[src/rtl/ledpanel_fb_writer.sv]
// ledpanel_fb_writer: writer side of the double-buffered bit-plane framebuffer.
// Takes an RGB pixel stream in raster order and writes each pixel as one
// masked 6-bit word per bit plane into the back buffer. The top and bottom
// panel halves share a word: top pixel in [5:3], bottom pixel in [2:0].
// When a frame completes, the buffer select toggles and frame_done pulses.
//
// Ports:
//   clk, ctrl_rst          clock, synchronous active-high reset
//   ctrl_en                enable; low returns the block to IDLE
//   ctrl_n_rows/n_cols/bitdepth  frame geometry, sampled on the SOF pixel
//   pix_valid/ready/sof/data     pixel stream, {R,G,B} with each channel MSB-aligned
//   mem_wr_*               BRAM write port (buffer, word address, plane, data, mask)
//   frame_done             one-cycle pulse when a frame has been fully written
//   frame_err              one-cycle pulse when SOF arrives in the middle of a frame
module ledpanel_fb_writer #(
  parameter int unsigned N_ROWS_MAX       = 64,
  parameter int unsigned N_COLS_MAX       = 256,
  parameter int unsigned BITDEPTH_MAX     = 8,
  parameter int unsigned W_MEM_ADDR_WIDTH = $clog2(N_ROWS_MAX*N_COLS_MAX)-1,
  parameter int unsigned W_MEM_DATA_WIDTH = 6
) (
  input  logic                            clk,
  input  logic                            ctrl_rst,
  input  logic                            ctrl_en,
  input  logic [31:0]                     ctrl_n_rows,
  input  logic [31:0]                     ctrl_n_cols,
  input  logic [31:0]                     ctrl_bitdepth,
  input  logic                            pix_valid,
  output logic                            pix_ready,
  input  logic                            pix_sof,
  input  logic [3*BITDEPTH_MAX-1:0]       pix_data,
  output logic                            mem_wr_en,
  output logic                            mem_wr_buffer,
  output logic [W_MEM_ADDR_WIDTH-1:0]     mem_wr_addr,
  output logic [$clog2(BITDEPTH_MAX)-1:0] mem_wr_bit,
  output logic [W_MEM_DATA_WIDTH-1:0]     mem_wr_data,
  output logic [W_MEM_DATA_WIDTH-1:0]     mem_wr_mask,
  output logic                            frame_done,
  output logic                            frame_err
);

  localparam int unsigned PIX_W = 3*BITDEPTH_MAX;
  localparam int unsigned BIT_W = $clog2(BITDEPTH_MAX);
  localparam int unsigned BD_W  = $clog2(BITDEPTH_MAX+1);
  localparam int unsigned ROW_W = $clog2(N_ROWS_MAX+1);
  localparam int unsigned COL_W = $clog2(N_COLS_MAX+1);
  localparam int unsigned AW    = W_MEM_ADDR_WIDTH;
  localparam int unsigned DW    = W_MEM_DATA_WIDTH;

  typedef enum logic [1:0] {
    S_IDLE   = 2'd0,
    S_ACCEPT = 2'd1,
    S_WRITE  = 2'd2,
    S_DONE   = 2'd3
  } state_e;

  state_e             state_q, state_d;
  logic [ROW_W-1:0]   row_q, row_d;
  logic [COL_W-1:0]   col_q, col_d;
  logic [BIT_W-1:0]   plane_q, plane_d;
  logic [PIX_W-1:0]   pix_q, pix_d;
  logic [AW-1:0]      addr_q, addr_d;
  logic               top_q, top_d;
  logic [ROW_W-1:0]   n_rows_q, n_rows_d;
  logic [COL_W-1:0]   n_cols_q, n_cols_d;
  logic [BD_W-1:0]    bd_q, bd_d;
  logic               wbuf_q, wbuf_d;
  logic               pix_ready_q, pix_ready_d;
  logic               wr_en_q, wr_en_d;
  logic [BIT_W-1:0]   wr_bit_q, wr_bit_d;
  logic [DW-1:0]      wr_data_q, wr_data_d;
  logic [DW-1:0]      wr_mask_q, wr_mask_d;
  logic               frame_done_q, frame_done_d;
  logic               frame_err_q, frame_err_d;

  logic               hs;
  logic               capture;
  logic               last_plane;
  logic [ROW_W-1:0]   half;
  logic [ROW_W-1:0]   row_half;
  logic [AW-1:0]      addr_calc;
  logic [BD_W-1:0]    bidx_w;
  logic [BIT_W-1:0]   bidx;
  logic [BITDEPTH_MAX-1:0] ch_r, ch_g, ch_b;
  logic [2:0]         rgb;

  // Upper config bits are beyond the legal range and intentionally ignored.
  logic unused_cfg_bits;
  assign unused_cfg_bits = ^{ctrl_n_rows[31:ROW_W], ctrl_n_cols[31:COL_W],
                             ctrl_bitdepth[31:BD_W]};

  // Next-state, counter and registered-output logic.
  always_comb begin
    state_d      = state_q;
    row_d        = row_q;
    col_d        = col_q;
    plane_d      = plane_q;
    pix_d        = pix_q;
    addr_d       = addr_q;
    top_d        = top_q;
    n_rows_d     = n_rows_q;
    n_cols_d     = n_cols_q;
    bd_d         = bd_q;
    wbuf_d       = wbuf_q;
    pix_ready_d  = 1'b0;
    wr_en_d      = 1'b0;
    wr_bit_d     = '0;
    wr_data_d    = '0;
    wr_mask_d    = '0;
    frame_done_d = 1'b0;
    frame_err_d  = 1'b0;
    capture      = 1'b0;

    hs         = ctrl_en && pix_valid && pix_ready_q;
    last_plane = (BD_W'(plane_q) == (bd_q - BD_W'(1)));
    half       = n_rows_q >> 1;
    row_half   = (row_q >= half) ? (row_q - half) : row_q;
    addr_calc  = AW'(AW'(row_half) * AW'(n_cols_q)) + AW'(col_q);

    unique case (state_q)
      S_IDLE: begin
        // Beats before the first SOF are swallowed.
        if (hs && pix_sof) capture = 1'b1;
      end
      S_ACCEPT: begin
        if (hs) begin
          capture     = 1'b1;
          frame_err_d = pix_sof;
        end
      end
      S_WRITE: begin
        if (!last_plane) begin
          plane_d = plane_q + BIT_W'(1);
        end else if (col_q < (n_cols_q - COL_W'(1))) begin
          col_d   = col_q + COL_W'(1);
          state_d = S_ACCEPT;
        end else if (row_q < (n_rows_q - ROW_W'(1))) begin
          col_d   = '0;
          row_d   = row_q + ROW_W'(1);
          state_d = S_ACCEPT;
        end else begin
          state_d = S_DONE;
        end
      end
      S_DONE: begin
        frame_done_d = 1'b1;
        wbuf_d       = ~wbuf_q;
        row_d        = '0;
        col_d        = '0;
        state_d      = S_IDLE;
      end
      default: state_d = S_IDLE;
    endcase

    // Pixel capture; SOF restarts at (0,0) with freshly latched geometry.
    if (capture) begin
      pix_d   = pix_data;
      plane_d = '0;
      state_d = S_WRITE;
      if (pix_sof) begin
        n_rows_d = ROW_W'(ctrl_n_rows);
        n_cols_d = COL_W'(ctrl_n_cols);
        bd_d     = BD_W'(ctrl_bitdepth);
        row_d    = '0;
        col_d    = '0;
        addr_d   = '0;
        top_d    = 1'b1;
      end else begin
        addr_d = addr_calc;
        top_d  = (row_q < half);
      end
    end

    // Plane k reads channel bit BITDEPTH_MAX-bitdepth+k, so plane 0 is the used LSB.
    bidx_w = BD_W'(BITDEPTH_MAX) - bd_d + BD_W'(plane_d);
    bidx   = BIT_W'(bidx_w);
    ch_r   = pix_d[3*BITDEPTH_MAX-1:2*BITDEPTH_MAX];
    ch_g   = pix_d[2*BITDEPTH_MAX-1:BITDEPTH_MAX];
    ch_b   = pix_d[BITDEPTH_MAX-1:0];
    rgb    = {ch_r[bidx], ch_g[bidx], ch_b[bidx]};

    if (state_d == S_WRITE) begin
      wr_en_d  = 1'b1;
      wr_bit_d = plane_d;
      if (top_d) begin
        wr_data_d = DW'({rgb, 3'b000});
        wr_mask_d = DW'(6'b111000);
      end else begin
        wr_data_d = DW'({3'b000, rgb});
        wr_mask_d = DW'(6'b000111);
      end
    end

    pix_ready_d = (state_d == S_IDLE) || (state_d == S_ACCEPT);

    // Disable abandons the frame but keeps the buffer select.
    if (!ctrl_en) begin
      state_d      = S_IDLE;
      row_d        = '0;
      col_d        = '0;
      plane_d      = '0;
      wbuf_d       = wbuf_q;
      pix_ready_d  = 1'b0;
      wr_en_d      = 1'b0;
      wr_bit_d     = '0;
      wr_data_d    = '0;
      wr_mask_d    = '0;
      frame_done_d = 1'b0;
      frame_err_d  = 1'b0;
    end
  end

  // State and output registers.
  always_ff @(posedge clk) begin
    if (ctrl_rst) begin
      state_q      <= S_IDLE;
      row_q        <= '0;
      col_q        <= '0;
      plane_q      <= '0;
      pix_q        <= '0;
      addr_q       <= '0;
      top_q        <= 1'b0;
      n_rows_q     <= '0;
      n_cols_q     <= '0;
      bd_q         <= '0;
      wbuf_q       <= 1'b1;
      pix_ready_q  <= 1'b0;
      wr_en_q      <= 1'b0;
      wr_bit_q     <= '0;
      wr_data_q    <= '0;
      wr_mask_q    <= '0;
      frame_done_q <= 1'b0;
      frame_err_q  <= 1'b0;
    end else begin
      state_q      <= state_d;
      row_q        <= row_d;
      col_q        <= col_d;
      plane_q      <= plane_d;
      pix_q        <= pix_d;
      addr_q       <= addr_d;
      top_q        <= top_d;
      n_rows_q     <= n_rows_d;
      n_cols_q     <= n_cols_d;
      bd_q         <= bd_d;
      wbuf_q       <= wbuf_d;
      pix_ready_q  <= pix_ready_d;
      wr_en_q      <= wr_en_d;
      wr_bit_q     <= wr_bit_d;
      wr_data_q    <= wr_data_d;
      wr_mask_q    <= wr_mask_d;
      frame_done_q <= frame_done_d;
      frame_err_q  <= frame_err_d;
    end
  end

  assign pix_ready     = pix_ready_q;
  assign mem_wr_en     = wr_en_q;
  assign mem_wr_buffer = wbuf_q;
  assign mem_wr_addr   = addr_q;
  assign mem_wr_bit    = wr_bit_q;
  assign mem_wr_data   = wr_data_q;
  assign mem_wr_mask   = wr_mask_q;
  assign frame_done    = frame_done_q;
  assign frame_err     = frame_err_q;

endmodule

[config.mk]
export PLATFORM = ihp-sg13g2
export DESIGN_NAME = ledpanel_fb_writer
export DESIGN_NICKNAME = d
export VERILOG_FILES = /design/src/rtl/ledpanel_fb_writer.sv
export SDC_FILE = /design/constraint.sdc
export NUM_CORES = 1
export LEC_CHECK = 0
export BUFFER_PORTS_ARGS = -buffer_cell sg13g2_buf_2
export CAP_MARGIN = 20
export CORE_MARGIN = 17
export CORE_UTILIZATION = 31
export DETAILED_ROUTE_END_ITERATION = 16
export GPL_TIMING_DRIVEN = 0
export PLACE_DENSITY = 0.5
export SLEW_MARGIN = 20
export SYNTH_ARGS = -nofsm -noshare
export SYNTH_HDL_FRONTEND = slang
export SYNTH_SLANG_ARGS = --single-unit
[constraint.sdc]
create_clock -name clk -period 7.95 [get_ports clk]
set_input_delay 0.795 -clock clk [delete_from_list [all_inputs] [get_ports clk]]
set_output_delay 0.795 -clock clk [all_outputs]
set_load 0.005 [all_outputs]
==> impl_results.md, run 1 <==
* Clk slew on worst S/H paths at 30 ps
* Most common cell in the netlist: nand2_1
* RSZ-0062 raised after global routing: no
* Fmax at between 0.2 and 0.25 GHz
* Critical Path RT at 8130 ps
* Filler-free cell count of the finished design at approximately 1600
* Arrival @ worst endpoint at roughly 4700 ps
* Flop pwr share at 55.6%
* GP Congestion at 0.495
* # fillers at 3510
* Seq cells post-synth at 95
* Largest net degree at the start of global routing at 17
* TritonCTS clock tree: built
* Drt first-iter violations at roughly 570
* Max-fanout violation count at 1
* First-pass GRT wire length at slightly below 70 mm
* Drt total wl at 43.7 mm
* Final min period at 4510 ps
* Clock power share at 39.3%
* CORE AREA at approximately 0.052 mm²
* Sw power at 194 µW
* Leak at 2.13 µW
* Antenna violations before repair at 0
* Internal at about 970 µW
* Worst-Margin Slew at 420 ps
* Commonest cells post-synth: nand2_1 (224), nor2_1 (118), o21ai_1 (109), a21oi_1 (106), dfrbpq_1 (95)
* Share of the yosys chip area belonging to registers at 28.0%
* Clk sink count at 95
* Post-CTS sizing at 0
* NumNets Final at about 1700
* Starting density of the core at 31.7%
* Share of layout cells above drive strength 1 at 7.92%
* Clk_skew at 13.4 ps
* Metal3 WL at 20.0 mm
* Cell count after synthesis at 1307
* R2r worst-path depth at 28
* Yosys warns at 1
* Slowest cell on the critical path: xnor2_1
* Worst r2r src: row_q[0]
* Reg2reg end: mem_wr_addr[11]
* Logic pwr share at 5.1%
* DR WL Metal4 at 1.62 mm
* Synthesized cell area at around 0.017 mm²
* Drt drc at 0
* Crit path launch type: register
* Total vias in the final route at 9636
* Global route total overflow at 0
* Antenna-violating nets left at 0
* Leading area contributor after synthesis: dfrbpq_1
* Distinct cell type count after synthesis at 38
* WS Path Type: reg2reg
* Final hold violations at 0
* N_taps at 0
* Run status: finished, violations left
* Cts bufs inserted at 17
* Pre-antenna DRT Iters at 4
* Yosys top cell area share at 28.0%
* Final max-slew violation count at 0
* Hold depth at 2
* Crit path capture: mem_wr_addr[11]
* Failing checks: max-fanout violations
* # IOs at ~160
* Switching share of power at around 17%
* Ranking of synthesized cells by area: dfrbpq_1 (28%), nand2_1 (9.8%), xnor2_1 (7.6%), o21ai_1 (6.0%), a21oi_1 (5.8%)
* Clk Latency, worst-skew pair at 310 ps
* Max cap viols at 0
* R2R setup slack at 3440 ps
* Setup bufs post-CTS at 0
* PwrDens at 60.9 mW/mm²
* Setup violations, final at 0
* Hold WC Path Type: reg2reg
* Setup crit end kind: register
* Setup TNS at 0 ps
* CP most frequent cell: buf_1
* # rows at 60
* Max-slew headroom at 83.3%
* Layout area overhead at 15.9%
* Number of hold buffers added after cts at 0
* Die area at 0.0704 mm²
* Top_reg_cell synth: dfrbpq_1
* CP peak stage delay at 340 ps
* Max rail drop VDD at 1030 µV
* CP max FO at 8
* Fin util at between 30% and 40%
* Pwr Total at between 1000 and 1500 µW
* Root Driver: buf_8
* Hpwl dp at 36.2 mm
* Die Wd at 265 µm
* Routed len/inst at 27.9 µm
* All-Layer GR Usage at 8.23%
* Vias in the first global route at roughly 9800
* Antenna Cells at 0
* CP Launch Point: row_q[0]
* Metal2 Wirelength at 22.0 mm
* Die span in y at 265 µm
* Via density at 6.16
* Buffers added on ports at 79
* Post-Syn Area per Cell at 12.7 µm²
* Post-route clock period utilization at a little under three fifths
* Placed Cells at 1547
* Clock buffer depth at 2
* CTS H-tree lvls at 4
per-layer routing:
metal	share of wire [%]	vias up	track usage [%]
Metal5	0.25	-	0.0345
Metal4	3.7	7	0.195
Metal3	46	227	13.8
Metal2	50	4416	19.5
Metal1	-	4986	-
layout make-up:
type	instances	area, µm²	share of cell area (%)
Buffer	114	947	4.92
Clock buffer	17	749	3.90
Clock inverter	1	5.44	0.0283
Inverter	39	214	1.11
Multi-Input combinational cell	1058	10800	56.0
Sequential cell	95	4650	24.2
Tie cell	95	689	3.58
Timing Repair Buffer	146	1200	6.25
critical path, delay by kind of cell, from the launching register on:
family                 cells  cell delay, ps
AO/OA/AOI/OAI              9            1430
buffers and inverters      9            1230
XOR/XNOR                   3             650
AND/OR/NAND/NOR            5             570
multiplexers               2             310
flip-flops                 1             170
worst min-delay path by stage:
stage | start | to
3_3_place_gp | pix_q[7] | pix_q[7]
6_report | pix_q[13] | pix_q[13]
3_5_place_dp | pix_q[22] | pix_q[22]
2_1_floorplan | pix_q[12] | pix_q[12]
4_1_cts | pix_q[22] | pix_q[22]
5_1_grt | pix_q[22] | pix_q[22]
cells in the final DEF (no fill, tap or decap), types with 39 or more instances in the layout:
cell type / count
dfrbpq_1: 95
buf_2: 90
o21ai_1: 109
a21oi_1: 106
nand2_1: 224
tiehi: 95
and2_1: 39
buf_1: 160
nand3_1: 49
xnor2_1: 87
nor2_1: 118
inv_1: 39
sequential cells by signal (all words and copies together) (netlist names), 3 cells and up:
| signal | count |
|---|---|
| bd_q | 4 |
| col_q | 9 |
| mem_wr_addr | 13 |
| mem_wr_bit | 3 |
| mem_wr_data | 6 |
| n_cols_q | 9 |
| n_rows_q | 7 |
| pix_q | 24 |
| plane_q | 3 |
| row_q | 7 |
logic make-up (layout without fill, tap and decap cells):
group	after synthesis	after routing	synth area share, %
buffers and inverters	153	317	7.00
AO/OA/AOI/OAI	307	307	18.7
AND/OR/NAND/NOR	603	603	30.7
flip-flops	95	95	28.0
other	1	95	0.0437
multiplexers	32	32	5.30
XOR/XNOR	116	116	10.1
power by group through the flow:
stage	clock [µW]	sequential, µW	combinational (µW)
3_3_place_gp	0	657	55.7
3_5_place_dp	0	657	59.1
5_1_grt	488	651	66.0
2_1_floorplan	0	657	34.8
4_1_cts	470	651	59.2
6_report	460	651	59.4
stage by stage:
stage | hold WS, ps | setup WS (ps) | instance area, µm²
2_1_floorplan | 277 | 4690 | 17300
3_3_place_gp | 286 | 4210 | 18000
3_5_place_dp | 290 | 3480 | 18500
4_1_cts | 299 | 3430 | 19200
5_1_grt | 315 | 3060 | 19200
6_report | 299 | 3440 | 19200
No activity file was read; power rests on OpenSTA's default activity.
==> run 2: changes to the inputs <==
- ABC_AREA: not set -> 1
- PLACE_DENSITY: 0.5 -> 0.51
- clock period: 7.95 -> 4.6 ns (I/O delays scaled with it)
==> impl_results.md, run 2 <==
* GP Congestion at 0.506 (+2.4%)
* Ranking of synthesized cells by area: dfrbpq_1 (34%), nand2_1 (8.0%), nor2_1 (7.3%), xnor2_1 (6.7%), a21oi_1 (6.0%)
* Share of the yosys chip area belonging to registers at 34.3% (+6.3 points)
* Setup bufs post-CTS at 0 (unchanged)
* Commonest non-fill, non-tap cell in the layout: nand2_1
* Die area at 0.0591 mm² (-16%)
* N_taps at 0 (unchanged)
* Seq cells post-synth at 95 (unchanged)
* Worst-Margin Slew at 381 ps (-38.6 ps)
* Critical Path RT at 4790 ps (-3340 ps)
* Commonest cells post-synth: nand2_1 (149), nor2_1 (137), inv_1 (112), dfrbpq_1 (95), a21oi_1 (89)
* Die Wd at 243 µm (-8.4%)
* Final max-slew violation count at 0 (unchanged)
* Antenna-violating nets left at 0 (unchanged)
* Fmax at 0.279 GHz (+26%)
* Drt first-iter violations at 366 (-36%)
* Pre-antenna DRT Iters at 4 (unchanged)
* Yosys warns at 1 (unchanged)
* Yosys top cell area share at 34.3% (+6.3 points)
* CP most frequent cell: nand2_2
* Share of layout cells above drive strength 1 at 12.5% (+4.6 points)
* CORE AREA at 0.0426 mm² (-19%)
* Total vias in the final route at 6979 (-28%)
* Global route total overflow at 0 (unchanged)
* Final min period at 3590 ps (-917 ps)
* Die span in y at 243 µm (-8.4%)
* Drt drc at 0 (unchanged)
* GR peak layer: Metal2
* Distinct cell type count after synthesis at 34 (-11%)
* Max-fanout violation count at 1 (unchanged)
* Routed len/inst at 22.4 µm (-20%)
* Antenna violations before repair at 0 (unchanged)
* Arrival @ worst endpoint at 3780 ps (-910 ps)
* CP peak stage delay at 210 ps (-130 ps)
* Via density at 5.34 (-13%)
* Cts bufs inserted at 17 (unchanged)
* Clk slew on worst S/H paths at 30 ps (about the same)
* Metal4 Use GR at 0% (-0.20 points)
* Failing checks: max-fanout violations
* Post-Syn Area per Cell at 12.5 µm² (-1.6%)
* Max rail drop VDD at 2110 µV (+100%)
* Top reg by flops: pix_q
* Drt total wl at 29.3 mm (-33%)
* Most common cell in the netlist: nand2_1
* Layout area overhead at 17.6%
* Synthesized cell area at 0.0136 mm² (-18%)
* Antenna Cells at 0 (unchanged)
* Max FFs per register at 24 (unchanged)
* Leak at 1.72 µW (-19%)
* Hpwl dp at 24.5 mm (-33%)
* Top_reg_cell synth: dfrbpq_1
* First-pass GRT wire length at 46.5 mm (-31%)
* Critical path's top delay family: XOR/XNOR gates
* Number of hold buffers added after cts at 0 (unchanged)
* Max cap viols at 0 (unchanged)
* Crit path buffers/inverters at 4 (-5)
* Clk Latency, worst-skew pair at 300 ps (about the same)
* Setup violations, final at 0 (unchanged)
* Cell count after synthesis at 1085 (-17%)
* Setup TNS at 0 ps (unchanged)
* PwrDens at 127 mW/mm² (+110%)
* Metal3 GRT Util at 11.0% (-2.8 points)
* Slowest cell on the critical path: dfrbpq_1
* Post-CTS sizing at 0 (unchanged)
* TritonCTS clock tree: built
* # rows at 54 (-10%)
* All-Layer GR Usage at 6.78% (-1.5 points)
* Post-route clock period utilization at 78.0% (+21 points)
* Root Driver: buf_8
* Run status: finished, violations left
* Metal2 usage at 16.7% (-2.8 points)
* Hold WC Path Type: reg2reg
* Clk sink count at 95 (unchanged)
* Final hold slack at 302 ps (+3.00 ps)
* Vias in the first global route at 7296 (-26%)
* Leading area contributor after synthesis: dfrbpq_1
* WS Path Type: reg2reg
* CP max FO at 8 (unchanged)
* Most frequent cells in the layout: nand2_1 (149), nor2_1 (137), inv_1 (113)
* Setup crit end kind: register
* Buffers added on ports at 80 (+1.3%)
* Max-slew headroom at 84.8% (+1.5 points)
* NumNets Final at 1433 (-15%)
* # fillers at 2877 (-18%)
* Largest net degree at the start of global routing at 17 (unchanged)
* # IOs at 158 (unchanged)
* RSZ-0062 raised after global routing: no
* CTS H-tree lvls at 4 (unchanged)
* Fin util at 37.4% (+0.65 points)
* Final hold violations at 0 (unchanged)
* Clk_skew at 12.3 ps (-1.11 ps)
* Crit path launch type: register
* Clock buffer depth at 2 (unchanged)
* Starting density of the core at 31.8% (+0.10 points)
[run 2: changes by cell type after synthesis, moves of 31 or more]
cell,before,now
inv_1,38,112
nand2_1,224,149
and2_1,39,8
buf_1,93,34
[run 2: cell type report]
class,count,area [µm²],area share (%)
Timing Repair Buffer,110,943,5.92
Clock buffer,17,749,4.70
Sequential cell,95,4650,29.2
Inverter,117,660,4.15
Tie cell,95,689,4.33
Buffer,47,530,3.33
Clock inverter,1,5.44,0.0342
Multi-Input combinational cell,825,7700,48.3
[run 2: final timing paths]
kind	startpoint	end	slack, ps	depth (start not counted)
worst max-delay path	row_q[0]	mem_wr_addr[12]	1010	34
worst min-delay path	mem_wr_addr[5]	mem_wr_addr[5]	300	2
worst max register to register	row_q[0]	mem_wr_addr[12]	1010	34
worst min register to register	mem_wr_addr[5]	mem_wr_addr[5]	300	2
[run 2: where the power goes]
| group | total, µW | switching, µW | internal, µW |
|---|---|---|---|
| combinational | 107 | 68.2 | 39.1 |
| sequential | 1130 | 1.73 | 1130 |
| clock | 782 | 260 | 521 |
[run 2: tightest hold or removal path, cell delays in order, from the launching register on]
cell and delay, ps:
dfrbpq_1 170, nand2_1 40, a21oi_1 50
[run 2: cells by family (layout without fill, tap and decap cells)]
kind of cell	count (synthesis)	after routing	share of synthesized area [%]
other	1	95	0.0536
flip-flops	95	95	34.3
XOR/XNOR	90	90	9.64
AO/OA/AOI/OAI	207	207	14.5
multiplexers	3	3	0.402
AND/OR/NAND/NOR	525	525	32.2
buffers and inverters	164	292	8.78
[run 2: metrics by stage]
stage / instance area, µm² / worst slack (ps) / instances / power [µW]
after global placement: 15000 / 1160 / 1259 / 1240
after detailed placement: 15200 / 973 / 1289 / 1250
final: 15900 / 1010 / 1307 / 2020
after floorplan: 14200 / 1590 / 1179 / 1210
after CTS: 15900 / 963 / 1307 / 2040
after global routing: 15900 / 639 / 1307 / 2080
[run 2: metal layers]
| metal | wire length (µm) | part of all wire (%) | vias to the layer above |
|---|---|---|---|
| Metal1 | - | - | 3914 |
| Metal2 | 16000 | 55 | 2989 |
| Metal5 | 0 | 0 | - |
| Metal4 | 552 | 1.9 | 0 |
| Metal3 | 12700 | 43 | 76 |
==> run 3: changes to the inputs <==
- PLACE_DENSITY: 0.51 -> 0.53
- clock period: 4.6 -> 2.95 ns (I/O delays scaled with it)
==> impl_results.md, run 3 (synthesized netlist as in run 2, its figures left out) <==
* Post-route clock period utilization at 111% (+33 points)
* CP most frequent cell: buf_1
* Failing checks: max-fanout violations, negative setup slack
* Routed len/inst at 21.8 µm (-2.5%)
* Root Driver: buf_8
* NumNets Final at 1562 (+9.0%)
* CTS H-tree lvls at 4 (unchanged)
* # IOs at 158 (unchanged)
* Antenna-violating nets left at 0 (unchanged)
* # fillers at 2854 (-0.80%)
* Pwr Total at 3240 µW (+61%)
* Sw power at 543 µW (+65%)
* First-pass GRT wire length at 49.6 mm (+6.5%)
* Die span in y at 243 µm (unchanged)
* Die Wd at 243 µm (unchanged)
* Run status: finished, violations left
* Most frequent cells in the layout: buf_1 (187), nand2_1 (124), nor2_1 (123)
* Hold WC Path Type: in2reg
* CP Launch Point: n_rows_q[2]
* Logic pwr share at 6.0% (+0.7 points)
* Clk_skew at 12.8 ps (+0.552 ps)
* Drt drc at 0 (unchanged)
* Buffers added on ports at 80 (unchanged)
* Leak at 1.64 µW (-4.6%)
* # rows at 54 (unchanged)
* Share of layout cells above drive strength 1 at 17.8% (+5.3 points)
* Final min period at 3290 ps (-302 ps)
* Flop pwr share at 54.2% (-1.7 points)
* Clock buffer depth at 2 (unchanged)
* GP Congestion at 0.507 (+0.14%)
* Final max-slew violation count at 0 (unchanged)
* Internal at 2700 µW (+60%)
* All-Layer GR Usage at 7.19% (+0.42 points)
* Max-fanout violation count at 1 (unchanged)
* Starting density of the core at 31.8% (unchanged)
* Finished layout cell area at 0.0173 mm² (+8.8%)
* Via density at 5.23 (-2.1%)
* Layout area overhead at 27.9%
* N_taps at 0 (unchanged)
* Max rail drop VDD at 6860 µV (+230%)
* Clk Latency, worst-skew pair at 310 ps (about the same)
* Worst r2r src: n_rows_q[2]
* Arrival @ worst endpoint at 3480 ps (-300 ps)
* Final Worst Setup Slack at -338 ps (-1350 ps)
* Top reg by flops: pix_q
* Final hold slack at 163 ps (-138 ps)
* Commonest non-fill, non-tap cell in the layout: buf_1
* Antenna Cells at 0 (unchanged)
* Slowest cell on the critical path: dfrbpq_2
* Antenna violations before repair at 0 (unchanged)
* CORE AREA at 0.0426 mm² (unchanged)
* Final hold violations at 0 (unchanged)
* WS Path Type: reg2reg
* Fmax at 0.304 GHz (+9.2%)
* Clock power share at 39.8% (+1.0 points)
* Drt total wl at 31.6 mm (+8.1%)
* Max cap viols at 0 (unchanged)
* Fin util at 40.7% (+3.3 points)
* Global route total overflow at 0 (unchanged)
* Switching share of power at 16.7% (+0.40 points)
* Clk sink count at 95 (unchanged)
* Crit path launch type: register
* Clk slew on worst S/H paths at 30 ps (about the same)
* Critical Path RT at 3140 ps (-1650 ps)
* Pre-antenna DRT Iters at 4 (unchanged)
* Placed Area at 0.0152 mm² (about the same)
* Worst-Margin Slew at 363 ps (-17.9 ps)
* HP Start: ctrl_n_rows[0]
* Setup crit end kind: register
* Die area at 0.0591 mm² (unchanged)
* Largest net degree at the start of global routing at 17 (unchanged)
* Drt first-iter violations at 271 (-26%)
* PwrDens at 187 mW/mm² (+48%)
* Setup violations, final at 7 (+7)
* Cts bufs inserted at 17 (unchanged)
* CP peak stage delay at 210 ps (about the same)
* Max FFs per register at 24 (unchanged)
* RSZ-0062 raised after global routing: yes
* Vias in the first global route at 7802 (+6.9%)
* Total vias in the final route at 7574 (+8.5%)
* Hpwl dp at 24.4 mm (-0.23%)
* TritonCTS clock tree: built
* Max-slew headroom at 85.5% (+0.72 points)
* CP max FO at 8 (unchanged)
run 3: worst paths after layout:
path | to | slack, ps | depth (start not counted)
hold / removal | n_rows_q[0] | 160 | 3
setup / recovery | mem_wr_addr[12] | -340 | 35
setup reg to reg | mem_wr_addr[12] | -340 | 35
hold reg to reg | mem_wr_addr[11] | 300 | 2
run 3: what timing repair did:
item                                   CTS  global route
endpoints found under the hold margin    0             0
resized for setup                       52            50
pin swaps                               51            52
setup buffers                          130            33
hold buffers                             0             0
setup endpoints to repair               13            24
run 3: layer usage:
metal | track usage (%) | up-vias | wire (µm)
Metal1 | - | 4182 | -
Metal5 | 0 | - | 0
Metal3 | 11.1 | 125 | 13100
Metal4 | 0.250 | 0 | 876
Metal2 | 18.2 | 3267 | 17600
run 3: power by group through the flow:
| stage | clock [µW] | sequential [µW] | combinational, µW |
|---|---|---|---|
| 4_1_cts | 1320 | 1760 | 190 |
| 5_1_grt | 1380 | 1760 | 217 |
| 6_report | 1290 | 1760 | 194 |
| 3_5_place_dp | 0 | 1780 | 167 |
| 3_3_place_gp | 0 | 1770 | 159 |
| 2_1_floorplan | 0 | 1770 | 105 |
run 3: area by class of cell:
class                   count  area, µm²  share of cell area (%)
plain buffers              45        481                    2.77
clock buffers              30        844                    4.87
clock inverters             1       5.44                  0.0314
inverters                 117        680                    3.93
multi-input cells         825       7950                    45.9
flip-flops and latches     95       4660                    26.9
tie cells                  95        689                    3.98
repair buffers            241       2010                    11.6
run 3: through the flow:
step                      cells  setup TNS [ps]  setup slack (ps)
after floorplan            1179           -14.3             -14.3
after global placement     1259           -1290              -433
after detailed placement   1289           -2740              -694
after CTS                  1438           -1640              -361
after global routing       1449           -3880              -662
final                      1449           -1790              -338
run 3: critical path: cells and delay by family (launching register included):
family / cells / cell delay (ps)
simple gates: 14 / 1160
compound gates: 4 / 370
flops: 1 / 210
buf+inv: 13 / 870
xor+xnor: 4 / 550
